[config.mk]
export PLATFORM = ihp-sg13g2
export DESIGN_NAME = ps2_keycode_rx
export DESIGN_NICKNAME = d
export VERILOG_FILES = /design/src/rtl/ps2_pkg.sv /design/src/rtl/ps2_frame_rx.sv /design/src/rtl/ps2_keycode_rx.sv
export SDC_FILE = /design/constraint.sdc
export NUM_CORES = 1
export LEC_CHECK = 0
export BUFFER_PORTS_ARGS = -buffer_cell sg13g2_buf_2
export CELL_PAD_IN_SITES_DETAIL_PLACEMENT = 1
export CELL_PAD_IN_SITES_GLOBAL_PLACEMENT = 2
export CORE_UTILIZATION = 40
export DETAILED_ROUTE_END_ITERATION = 8
export PLACE_DENSITY = 0.86
export SKIP_LAST_GASP = 1
export SLEW_MARGIN = 20
export SYNTH_ARGS = -nofsm -noshare
export SYNTH_HDL_FRONTEND = slang
export SYNTH_HIERARCHICAL = 1
export SYNTH_SLANG_ARGS = --single-unit
[constraint.sdc]
create_clock -name clk -period 1.1 [get_ports clk]
set_input_delay 0.22 -clock clk [delete_from_list [all_inputs] [get_ports clk]]
set_output_delay 0.22 -clock clk [all_outputs]
set_load 0.03 [all_outputs]
[src/rtl/ps2_pkg.sv]
// Shared PS/2 constants and state encodings for the keycode receiver
// and the character-movement block.
package ps2_pkg;

    localparam logic [7:0] KEY_UP     = 8'h75;
    localparam logic [7:0] KEY_DOWN   = 8'h72;
    localparam logic [7:0] KEY_LEFT   = 8'h6B;
    localparam logic [7:0] KEY_RIGHT  = 8'h74;
    localparam logic [7:0] PREFIX_EXT = 8'hE0;
    localparam logic [7:0] PREFIX_BRK = 8'hF0;

    typedef enum logic [1:0] {
        F_IDLE,
        F_DATA,
        F_PARITY,
        F_STOP
    } frame_state_t;

    typedef enum logic [1:0] {
        P_NORM,
        P_EXT,
        P_BRK,
        P_EXT_BRK
    } prefix_state_t;

endpackage

[src/rtl/ps2_frame_rx.sv]
// PS/2 frame receiver: synchronizer, falling-edge detect, 11-bit frame capture, timeout.
// Parity is enforced only when PS2_PARITY_CHECK_EN is defined.
//
// state    | meaning
// F_IDLE   | waiting for a start bit (data 0 on a clock edge)
// F_DATA   | shifting in D0..D7, LSB first
// F_PARITY | parity bit edge
// F_STOP   | stop bit edge, byte accepted or discarded
module ps2_frame_rx
    import ps2_pkg::*;
#(
    parameter int SYNC_STAGES    = 2,
    parameter int TIMEOUT_CYCLES = 50000
) (
    input  logic       clk,
    input  logic       rst_n,
    input  logic       ps2_clk,
    input  logic       ps2_data,
    output logic       byte_strobe,
    output logic [7:0] rx_byte,
    output logic       frame_err
);

    localparam int CNT_W = $clog2(TIMEOUT_CYCLES + 1);

    logic [SYNC_STAGES-1:0] clk_sync;
    logic [SYNC_STAGES-1:0] data_sync;
    logic                   clk_prev;
    logic                   clk_s;
    logic                   data_s;
    logic                   fall;
    frame_state_t           state;
    logic [2:0]             bit_cnt;
    logic [7:0]             shift;
    logic [CNT_W-1:0]       to_cnt;
    logic                   byte_ok;
`ifdef PS2_PARITY_CHECK_EN
    logic                   parity_bit;
`endif

    assign clk_s  = clk_sync[SYNC_STAGES-1];
    assign data_s = data_sync[SYNC_STAGES-1];
    assign fall   = clk_prev & ~clk_s;

    // Evaluated on the stop-bit edge, so data_s is the stop bit itself.
`ifdef PS2_PARITY_CHECK_EN
    assign byte_ok = data_s & (^{shift, parity_bit});
`else
    assign byte_ok = data_s;
`endif

    always_ff @(posedge clk or negedge rst_n) begin
        if (!rst_n) begin
            clk_sync    <= '0;
            data_sync   <= '0;
            clk_prev    <= 1'b0;
            state       <= F_IDLE;
            bit_cnt     <= 3'd0;
            shift       <= 8'h00;
            to_cnt      <= '0;
            byte_strobe <= 1'b0;
            rx_byte     <= 8'h00;
            frame_err   <= 1'b0;
`ifdef PS2_PARITY_CHECK_EN
            parity_bit  <= 1'b0;
`endif
        end else begin
            clk_sync    <= {clk_sync[SYNC_STAGES-2:0], ps2_clk};
            data_sync   <= {data_sync[SYNC_STAGES-2:0], ps2_data};
            clk_prev    <= clk_s;
            byte_strobe <= 1'b0;
            frame_err   <= 1'b0;

            if (fall) begin
                to_cnt <= '0;
                case (state)
                    F_IDLE: begin
                        if (!data_s) begin
                            state   <= F_DATA;
                            bit_cnt <= 3'd0;
                        end
                    end
                    F_DATA: begin
                        shift <= {data_s, shift[7:1]};
                        if (bit_cnt == 3'd7) state <= F_PARITY;
                        else bit_cnt <= bit_cnt + 3'd1;
                    end
                    F_PARITY: begin
`ifdef PS2_PARITY_CHECK_EN
                        parity_bit <= data_s;
`endif
                        state <= F_STOP;
                    end
                    default: begin
                        if (byte_ok) begin
                            byte_strobe <= 1'b1;
                            rx_byte     <= shift;
                        end else begin
                            frame_err   <= 1'b1;
                        end
                        state <= F_IDLE;
                    end
                endcase
            end else if (state == F_IDLE) begin
                to_cnt <= '0;
            end else if (to_cnt == CNT_W'(TIMEOUT_CYCLES)) begin
                to_cnt    <= '0;
                state     <= F_IDLE;
                frame_err <= 1'b1;
            end else begin
                to_cnt <= to_cnt + 1'b1;
            end
        end
    end

endmodule

[src/rtl/ps2_keycode_rx.sv]
// PS/2 keycode receiver top: E0/F0 prefix decode and the held-keycode register.
// Optional parity enforcement in ps2_frame_rx is selected by PS2_PARITY_CHECK_EN.
//
// state     | meaning
// P_NORM    | no prefix seen
// P_EXT     | E0 seen
// P_BRK     | F0 seen
// P_EXT_BRK | E0 F0 seen
module ps2_keycode_rx
    import ps2_pkg::*;
#(
    parameter int SYNC_STAGES    = 2,
    parameter int TIMEOUT_CYCLES = 50000
) (
    input  logic       clk,
    input  logic       rst_n,
    input  logic       ps2_clk,
    input  logic       ps2_data,
    output logic [7:0] keycode,
    output logic       ext_key,
    output logic       byte_strobe,
    output logic [7:0] rx_byte,
    output logic       frame_err
);

    prefix_state_t pstate;

    ps2_frame_rx #(
        .SYNC_STAGES   (SYNC_STAGES),
        .TIMEOUT_CYCLES(TIMEOUT_CYCLES)
    ) u_frame (
        .clk        (clk),
        .rst_n      (rst_n),
        .ps2_clk    (ps2_clk),
        .ps2_data   (ps2_data),
        .byte_strobe(byte_strobe),
        .rx_byte    (rx_byte),
        .frame_err  (frame_err)
    );

    always_ff @(posedge clk or negedge rst_n) begin
        if (!rst_n) begin
            pstate  <= P_NORM;
            keycode <= 8'h00;
            ext_key <= 1'b0;
        end else if (frame_err) begin
            pstate <= P_NORM;
        end else if (byte_strobe) begin
            case (pstate)
                P_NORM: begin
                    if (rx_byte == PREFIX_EXT) pstate <= P_EXT;
                    else if (rx_byte == PREFIX_BRK) pstate <= P_BRK;
                    else begin
                        keycode <= rx_byte;
                        ext_key <= 1'b0;
                    end
                end
                P_EXT: begin
                    if (rx_byte == PREFIX_BRK) pstate <= P_EXT_BRK;
                    else begin
                        keycode <= rx_byte;
                        ext_key <= 1'b1;
                        pstate  <= P_NORM;
                    end
                end
                P_BRK: begin
                    // Only the held key can be released; others are ignored.
                    if (rx_byte == keycode && !ext_key) begin
                        keycode <= 8'h00;
                        ext_key <= 1'b0;
                    end
                    pstate <= P_NORM;
                end
                default: begin
                    if (rx_byte == keycode && ext_key) begin
                        keycode <= 8'h00;
                        ext_key <= 1'b0;
                    end
                    pstate <= P_NORM;
                end
            endcase
        end
    end

endmodule

==> qor.yml, run 1 <==
sta:
  drv_fanout: 0
  slew_headroom_pct: 90.3
  period_needed_ns: 1.09
  finalMaxSlewViolations: 0
  fin_worst_skew_ns: 0.00311
  finalCritPeriodShare_pct: 98.9
  hold_violations: 0
  worstMarginPinSlew_ns: 0.244
  max_freq_ghz: 0.919
  fin_tns_setup_ns: 0
  setup_viol: 0
  worst_slack_ns: 0.0118
  rsz0062_at_grt: "yes"
drt:
  vias_per_cell: 5.90
  wl_mm: 7.78
  route.metal4.wl_um: 31
  wl_metal2_mm: 4.32
  top_layer: "Metal4"
  first_pass_iters: 4
  dr_total_vias: 1858
  wl_per_cell_um: 24.7
  post-route-drc-count: 0
  drtAntennaViolNets: 0
  wl_metal3_mm: 3.43
  drtIter0Drc: 102
die:
  rows: 28
  core_um2: 11400
  die_area_um2: 20600
  die_height_um: 144
  nWellTaps: 0
  io_pins: 23
  die_x_um: 144
  start_util_pct: 41.2
grt:
  grt_pass1_vias: 2008
  antenna_found_initial: 0
  grt_util_all_layers_pct: 5.58
  overflow: 0
  grt_pass1_wl_mm: 12.7
  grt_start_max_net_pins: 9
critical_path:
  r2r_cells: 7
  reg2reg_to: "keycode[4]$_DFFE_PN0P_"
  cp.required_ns: 1.22
  critical_path.startpoint: "u_frame/rx_byte[6]$_DFFE_PN0P_"
  r2r_start: "u_frame/rx_byte[6]$_DFFE_PN0P_"
  worstSetupPathType: "flip-flop to flip-flop"
  path_max_fanout: 3
  arrival_ns: 1.21
  r2r_slack_ns: 0.01
  worstSetupEndpointType: "flip-flop"
  crit_path_start_kind: "flip-flop"
placed_design:
  portBuffers: 22
  place_congestion: 0.454
  dp_hpwl_mm: 5.96
  place_ws_ns: 0.0259
final_layout:
  layout_common_cells: "dfrbpq_1 (50), buf_2 (35), buf_1 (31)"
  nFillCells: 773
  diodes: 0
  area_growth_pct: 15.5
  multi_input_area_um2: 1850
  final_nets: 320
  regArea_um2: 2700
  layout-drive-gt1-share_pct: 22.2
  mostFrequentLayoutCell: "dfrbpq_1"
synth:
  synthCells: 240
  yosysSeqAreaShare_pct: 57.2
  ys_top_cells_by_area: "dfrbpq_1 (57%), mux2_1 (6.5%), xor2_1 (4.3%)"
  synth_warnings: 4
  synthMuxAreaShare_pct: 6.54
  synth_nets: 244
  synth-xor-area-share_pct: 7.08
  synth_area_um2: 4710
  ys_types: 31
  syn_area_per_cell_um2: 19.6
  synth_compound_area_share_pct: 5.16
  yosysTopAreaCellShare_pct: 57.2
  synth_top_cell_by_area: "dfrbpq_1"
  ys_seq_elements: 55
  synthSimpleGateAreaFrac_pct: 20.0
  synth_comb_area_leader: "simple AND/OR/NAND/NOR gates"
power:
  p_per_area_nw_per_um2: 803
  ir_drop_uv: 6170
  leakage_nw: 370
  finalPower_mw: 4.37
cts:
  cts_buffer_depth: 2
  cts_buffers: 9
  cts_sinks: 55
  clock-root-buffer: "buf_4"
  htree_num_levels: 3
  cts_tree: "built"
  clkSlewWorstSetupHoldPaths_ns: 0.05
  clk_latency_ns: 0.23
  cts_hold_buffers: 0
hold_path:
  min_from: "ps2_clk"
  holdPathStages: 1
  min_to: "u_frame/clk_sync[0]$_DFF_PN0_"
  hold_class: "input port to flip-flop"
run_status:
  status: "finished clean"
run:
  max-cap-violations: 0
## worst max-delay path, cell delays in order, from the launching register on
cell and delay, ns:
dfrbpq_1 0.20, xor2_1 0.12, nor4_2 0.15, nand3_1 0.10, a221oi_1 0.16, buf_1 0.10
buf_2 0.08, o21ai_1 0.05
## Yosys cell counts, drive strengths merged
library cell  instances
buf                   7
inv                  19
nor2                 15
nor4                 11
a21oi                 6
xor2                 14
nor2b                 4
nand2                19
nand3                 6
mux2                 17
a221oi                3
and2                  7
nor3                  9
a22oi                 2
nand2b                7
or4                   1
nand3b                2
or3                   1
or2                   6
xnor2                 9
o21ai                13
dfrbpq               55
nand4                 7
## kinds of logic after synthesis
logic type	Yosys count
mux	17
compound gates	24
flops	55
simple gates	95
xor+xnor	23
buf+inv	26
## stage by stage
| stage | util, % | cells | hold WS (ns) | instance area, um^2 |
|---|---|---|---|---|
| 5_1_grt | 47.6 | 315 | 0.0293 | 5450 |
| 4_1_cts | 46.8 | 310 | 0.0526 | 5350 |
| 6_report | 47.6 | 315 | 0.0683 | 5450 |
| 3_5_place_dp | 45.6 | 300 | 0.186 | 5220 |
| 2_1_floorplan | - | 240 | 0.184 | 4710 |
| 3_3_place_gp | 45.6 | 300 | 0.184 | 5220 |
## per-layer routing
layer	up-vias	track usage, %
Metal1	1014	-
Metal2	838	14.5
Metal3	6	8.54
Metal4	0	0
Metal5	-	0
## where the power goes
part / internal [mW] / switching [mW] / total [mW]
registers: 3.02 / 0.120 / 3.14
clock network: 0.305 / 0.407 / 0.712
logic: 0.259 / 0.259 / 0.518
## how the worst max path moves through the flow
stage	cells past startpoint	slack (ns)	to
2_1_floorplan	6	0.02	ext_key$_DFFE_PN0P_
3_3_place_gp	6	0.06	keycode[2]$_DFFE_PN0P_
3_5_place_dp	6	0.03	keycode[3]$_DFFE_PN0P_
4_1_cts	6	0.01	keycode[6]$_DFFE_PN0P_
5_1_grt	6	-0.11	keycode[6]$_DFFE_PN0P_
6_report	7	0.01	keycode[4]$_DFFE_PN0P_
## flip-flops by register name (all words and copies together), names as in the netlist
| name | count |
|---|---|
| ext_key | 1 |
| keycode | 8 |
| pstate | 2 |
| u_frame/bit_cnt | 3 |
| u_frame/byte_strobe | 1 |
| u_frame/clk_prev | 1 |
| u_frame/clk_sync | 2 |
| u_frame/data_sync | 2 |
| u_frame/frame_err | 1 |
| u_frame/rx_byte | 8 |
| u_frame/shift | 8 |
| u_frame/state | 2 |
| u_frame/to_cnt | 16 |
## what timing repair did
item | in CTS | in global routing
setup endpoints to repair | 2 | 42
pin swaps | 2 | 3
setup buffers | 0 | 6
resized for setup | 1 | 12
## cell type report
cell class	instances	share of cell area, %
clock buffer	9	2.40
timing repair buffer	72	11.9
multi-input combinational	159	34.1
sequential	55	49.7
inverter	19	1.90
clock inverter	1	0.100
No activity file was read; power rests on OpenSTA's default activity.
==> inputs of run 2 (changes only) <==
CORE_UTILIZATION = 35   (was 40)
GPL_TIMING_DRIVEN = 0   (was not set)
PLACE_DENSITY = 0.78   (was 0.86)
==> run 2 against run 1 <==
Against the previous run:
- the flow now finishes with violations (setup timing)
- sequential cell count is the same
- clock power rose by 2%
- setup slack worse by 0.052 ns
- critical path depth stayed put
- count of clock-buffer cells in the layout did not move
- non-clock buffer count rose by 2
- via count did not move
- largest power group unchanged
==> qor.yml, run 2 (same netlist as run 1, synthesis figures left out) <==
run_status:
  status: "complete, but fails checks"
  violations: "setup timing"
die:
  start_util_pct: 35.9
  die_x_um: 151
  nWellTaps: 0
  rows: 30
  io_pins: 23
  die_height_um: 151
  core_um2: 13100
  die_area_um2: 22800
placed_design:
  dp_hpwl_mm: 5.57
  place_congestion: 0.445
  dp.cells: 280
  portBuffers: 22
grt:
  antenna_found_initial: 0
  grt_use_metal4_pct: 0
  use_metal3_pct: 8.07
  overflow: 0
  grt_pass1_wl_mm: 12.8
  grt_start_max_net_pins: 9
  top_usage_layer: "Metal2"
  grtUsagemetal2_pct: 12.2
  grt_util_all_layers_pct: 4.97
  grt_pass1_vias: 1972
final_layout:
  nFillCells: 891
  area_growth_pct: 18.7
  final_nets: 322
  regMostFlops: "u_frame/to_cnt"
  diodes: 0
  mostFrequentLayoutCell: "dfrbpq_1"
  final_cells: 317
  layout-drive-gt1-share_pct: 26.8
  layout_common_cells: "dfrbpq_1 (43), buf_2 (31), buf_1 (30)"
  largest_reg_flops: 16
cts:
  cts_buffers: 9
  clkSlewWorstSetupHoldPaths_ns: 0.05
  clk_latency_ns: 0.23
  cts_sinks: 55
  cts_buffer_depth: 2
  cts_tree: "built"
  cts_hold_buffers: 0
  clock-root-buffer: "buf_4"
  htree_num_levels: 3
hold_path:
  hold_class: "input port to flip-flop"
drt:
  drtAntennaViolNets: 0
  first_pass_iters: 4
  drtIter0Drc: 60
  wl_mm: 7.87
  wl_per_cell_um: 24.8
  post-route-drc-count: 0
  vias_per_cell: 5.86
  dr_total_vias: 1858
power:
  switching_share_pct: 18.3
  leakage_nw: 471
  power_switching_uw: 822
  power_frac_comb_pct: 13.8
  ir_drop_uv: 4960
  p_per_area_nw_per_um2: 805
  power_frac_seq_pct: 70.1
  internal-power_mw: 3.68
  clkPwrFrac_pct: 16.1
sta:
  worst_slack_ns: -0.0407
  drv_fanout: 0
  fin_worst_skew_ns: 0.00487
  slew_headroom_pct: 90.1
  setup_viol: 9
  period_needed_ns: 1.14
  finalCritPeriodShare_pct: 104
  hold_violations: 0
  finalMaxSlewViolations: 0
  worstMarginPinSlew_ns: 0.247
  max_freq_ghz: 0.877
  rsz0062_at_grt: "yes"
  hold_slack_ns: 0.0669
critical_path:
  worstSetupPathType: "flip-flop to flip-flop"
  arrival_ns: 1.26
  crit_path_start_kind: "flip-flop"
  cp.required_ns: 1.22
  worstSetupEndpointType: "flip-flop"
  path_max_fanout: 8
run:
  max-cap-violations: 0
run 2: final timing paths:
check                                                from                             end  slack, ns  cells after the start
min in group asynchronous                           rst_n    u_frame/shift[3]$_DFFE_PN0P_       0.30                      2
max in group asynchronous                           rst_n          keycode[7]$_DFFE_PN0P_       0.24                      4
hold reg to reg            u_frame/data_sync[0]$_DFF_PN0_  u_frame/data_sync[1]$_DFF_PN0_       0.20                      0
setup / recovery                   keycode[2]$_DFFE_PN0P_          keycode[4]$_DFFE_PN0P_      -0.04                      7
hold / removal                                    ps2_clk   u_frame/clk_sync[0]$_DFF_PN0_       0.07                      1
setup reg to reg                   keycode[2]$_DFFE_PN0P_          keycode[4]$_DFFE_PN0P_      -0.04                      7
run 2: power by group through the flow:
stage                     combinational [mW]  clock (mW)  sequential [mW]
final                                  0.621       0.727             3.15
after global routing                   0.688       0.828             3.18
after CTS                              0.545       0.753             3.16
after detailed placement               0.484           0             3.19
after global placement                 0.452           0             3.19
after floorplan                        0.333           0             3.17
run 2: per-stage QoR:
step | instance area (um^2) | setup WS, ns | setup TNS, ns | power (mW) | util, %
after floorplan | 4710 | 0.0167 | 0 | 3.50 | -
after global placement | 4910 | -0.0824 | -4.08 | 3.64 | 37.5
after detailed placement | 5040 | -0.277 | -7.46 | 3.68 | 38.5
after CTS | 5380 | -0.0410 | -0.279 | 4.46 | 41.0
after global routing | 5590 | -0.131 | -1.12 | 4.69 | 42.6
final | 5590 | -0.0407 | -0.289 | 4.50 | 42.6
run 2: layout make-up:
cell class	count	area (um^2)	share of cell area [%]
clock buffers	9	131	2.34
repair buffers	67	655	11.7
flip-flops and latches	55	2720	48.6
inverters	19	109	1.95
multi-input cells	159	1890	33.8
clock inverters	1	5.44	0.0973
plain buffers	7	87.1	1.56
run 2: critical path, cell delays in order (launching register included):
cell and delay (ns):
dfrbpq_2 0.20, xor2_1 0.10, nor4_2 0.18, nand3_1 0.10, a221oi_1 0.17, buf_4 0.14
buf_8 0.08, o21ai_1 0.06
run 2: timing repair:
item | CTS | global route
pin swaps | 14 | 10
setup buffers | 11 | 17
setup endpoints to repair | 37 | 39
gates resized for setup | 29 | 12
run 2: metal layers:
layer	vias to the layer above	wire length, um
Metal5	-	0
Metal4	0	39
Metal3	14	3520
Metal2	823	4310
Metal1	1021	-
==> inputs of run 3 (changes only) <==
CORE_UTILIZATION = 37   (was 35)
PLACE_DENSITY = 0.84   (was 0.78)
clock period = 1.02 ns   (was 1.1 ns; I/O delays follow)
==> run 3 against run 2 <==
Against the previous run:
- count of clock-buffer cells in the layout is 5 higher
- via count is 11% higher
- cell area increased by 5.4%
- highest routed layer unchanged
- sequential share of layout area decreased by 2.2 points
- sequential power is 7.9% higher
- die area down 4.2%
- clock skew up 0.0046 ns
- setup slack worse by 0.072 ns
- the flow still finishes with violations (setup timing)
- global-route usage is 0.50 points higher
==> qor.yml, run 3 (same netlist as run 1, synthesis figures left out) <==
critical_path:
  cp_top_family: "simple AND/OR/NAND/NOR gates"
  cp.required_ns: 1.15
  slowest_stage: "dfrbpq_2"
  crit_cells: 7
  r2r_cells: 7
  path_cells: "xor2_1 -> nor4_2 -> nand3_1 -> a221oi_1 -> buf_4 -> buf_8 -> o21ai_1"
  path_max_fanout: 8
  arrival_ns: 1.26
  max_stage_delay_ns: 0.20
  r2r_start: "u_frame/rx_byte[2]$_DFFE_PN0P_"
  worstSetupPathType: "flip-flop to flip-flop"
  critPathBufInv: 2
  r2r_slack_ns: -0.11
  crit_path_start_kind: "flip-flop"
  reg2reg_to: "keycode[0]$_DFFE_PN0P_"
  worstSetupEndpointType: "flip-flop"
run:
  max-cap-violations: 0
final_layout:
  layout-drive-gt1-share_pct: 32.5
  layout_common_cells: "buf_1 (38), buf_2 (37), dfrbpq_1 (33)"
  largest_reg_flops: 16
  diodes: 0
  final_nets: 335
  mostFrequentLayoutCell: "buf_1"
  fin_util_pct: 47.9
  final_cells: 335
  area_growth_pct: 25.0
  regMostFlops: "u_frame/to_cnt"
die:
  core_um2: 12300
  die_height_um: 148
  io_pins: 23
  nWellTaps: 0
  die_x_um: 148
  rows: 29
  start_util_pct: 38.3
  die_area_um2: 21900
hold_path:
  hold_class: "input port to flip-flop"
  holdPathStages: 1
  min_from: "ps2_clk"
  min_to: "u_frame/clk_sync[0]$_DFF_PN0_"
sta:
  fin_worst_skew_ns: 0.00948
  finalMaxSlewViolations: 0
  fin_tns_setup_ns: -1.58
  hold_violations: 0
  finalCritPeriodShare_pct: 111
  slew_headroom_pct: 90.4
  setup_viol: 22
  max_freq_ghz: 0.882
  period_needed_ns: 1.13
  rsz0062_at_grt: "yes"
  worstMarginPinSlew_ns: 0.242
  drv_fanout: 0
  worst_slack_ns: -0.113
drt:
  vias_per_cell: 6.17
  dr_total_vias: 2067
  drtIter0Drc: 131
  post-route-drc-count: 0
  first_pass_iters: 4
  wl_per_cell_um: 27.4
  wl_mm: 9.17
  drtAntennaViolNets: 0
cts:
  cts_hold_buffers: 0
  htree_num_levels: 3
  cts_buffers: 9
  cts_buffer_depth: 2
  clkSlewWorstSetupHoldPaths_ns: 0.05
  clock-root-buffer: "buf_4"
  cts_sinks: 55
  cts_tree: "built"
  clk_latency_ns: 0.24
placed_design:
  dp.cells: 280
  place_congestion: 0.452
  portBuffers: 22
  dp_hpwl_mm: 5.75
run_status:
  status: "complete, but fails checks"
  violations: "setup timing"
power:
  finalPower_mw: 5.07
  ir_drop_uv: 10400
  p_per_area_nw_per_um2: 860
  leakage_nw: 403
grt:
  antenna_found_initial: 0
  grt_util_all_layers_pct: 5.46
  overflow: 0
  grt_pass1_vias: 2134
  grt_pass1_wl_mm: 13.5
  grt_start_max_net_pins: 9
-- run 3: cell types whose count changed in the layout (fill, tap and decap cells not counted), sizes merged --
| cell | before | now |
|---|---|---|
| buf | 83 | 101 |
-- run 3: worst max path at each step --
| stage | slack, ns | from | to |
|---|---|---|---|
| floorplan | -0.003 | u_frame/rx_byte[7]$_DFFE_PN0P_ | ext_key$_DFFE_PN0P_ |
| global placement | -0.14 | rst_n | u_frame/data_sync[1]$_DFF_PN0_ |
| detailed placement | -0.35 | u_frame/state[0]$_DFFE_PN0P_ | u_frame/rx_byte[6]$_DFFE_PN0P_ |
| CTS | -0.11 | u_frame/rx_byte[2]$_DFFE_PN0P_ | keycode[7]$_DFFE_PN0P_ |
| global route | -0.18 | u_frame/rx_byte[2]$_DFFE_PN0P_ | keycode[7]$_DFFE_PN0P_ |
| finish | -0.11 | u_frame/rx_byte[2]$_DFFE_PN0P_ | keycode[0]$_DFFE_PN0P_ |
-- run 3: per-layer routing --
layer	share of wire (%)	wire length (um)	up-vias	GRT usage [%]
Metal1	-	-	1058	-
Metal2	55	5020	972	13.9
Metal3	42	3840	37	8.59
Metal4	3.5	317	0	0
Metal5	0	0	-	0
-- run 3: per-stage QoR --
step / hold WS (ns) / setup slack [ns] / area, um^2
floorplan: 0.184 / -0.00277 / 4730
global placement: 0.185 / -0.135 / 4930
detailed placement: 0.186 / -0.347 / 5060
CTS: 0.0356 / -0.108 / 5610
global route: 0.0181 / -0.179 / 5890
finish: 0.0434 / -0.113 / 5890
-- run 3: worst reg2reg max path, delay by kind of cell, from the launching register on --
kind | cells | stage delay (ns)
and+or+nand+nor | 2 | 0.30
buffers and inverters | 2 | 0.22
xor gates and xnor gates | 1 | 0.11
AOI/OAI and AO/OA | 2 | 0.21
DFF | 1 | 0.20
-- run 3: repair_timing --
action | CTS | global route
cloned | 0 | 0
endpoints found under the setup margin | 47 | 45
resized for setup | 35 | 29
pin swaps | 22 | 25
setup buffers | 29 | 13
-- run 3: where the power goes --
part           internal [mW]  switching, mW
sequential              3.27          0.132
combinational          0.443          0.343
clock                  0.384          0.491
-- run 3: final cells by class --
class                   count  area [um^2]
inverters                  19          109
flip-flops and latches     55         2730
clock inverters             1         5.44
fillers                   813         6420
plain buffers               6         79.8
repair buffers             81          882
multi-input cells         159         1920
clock buffers              14          167
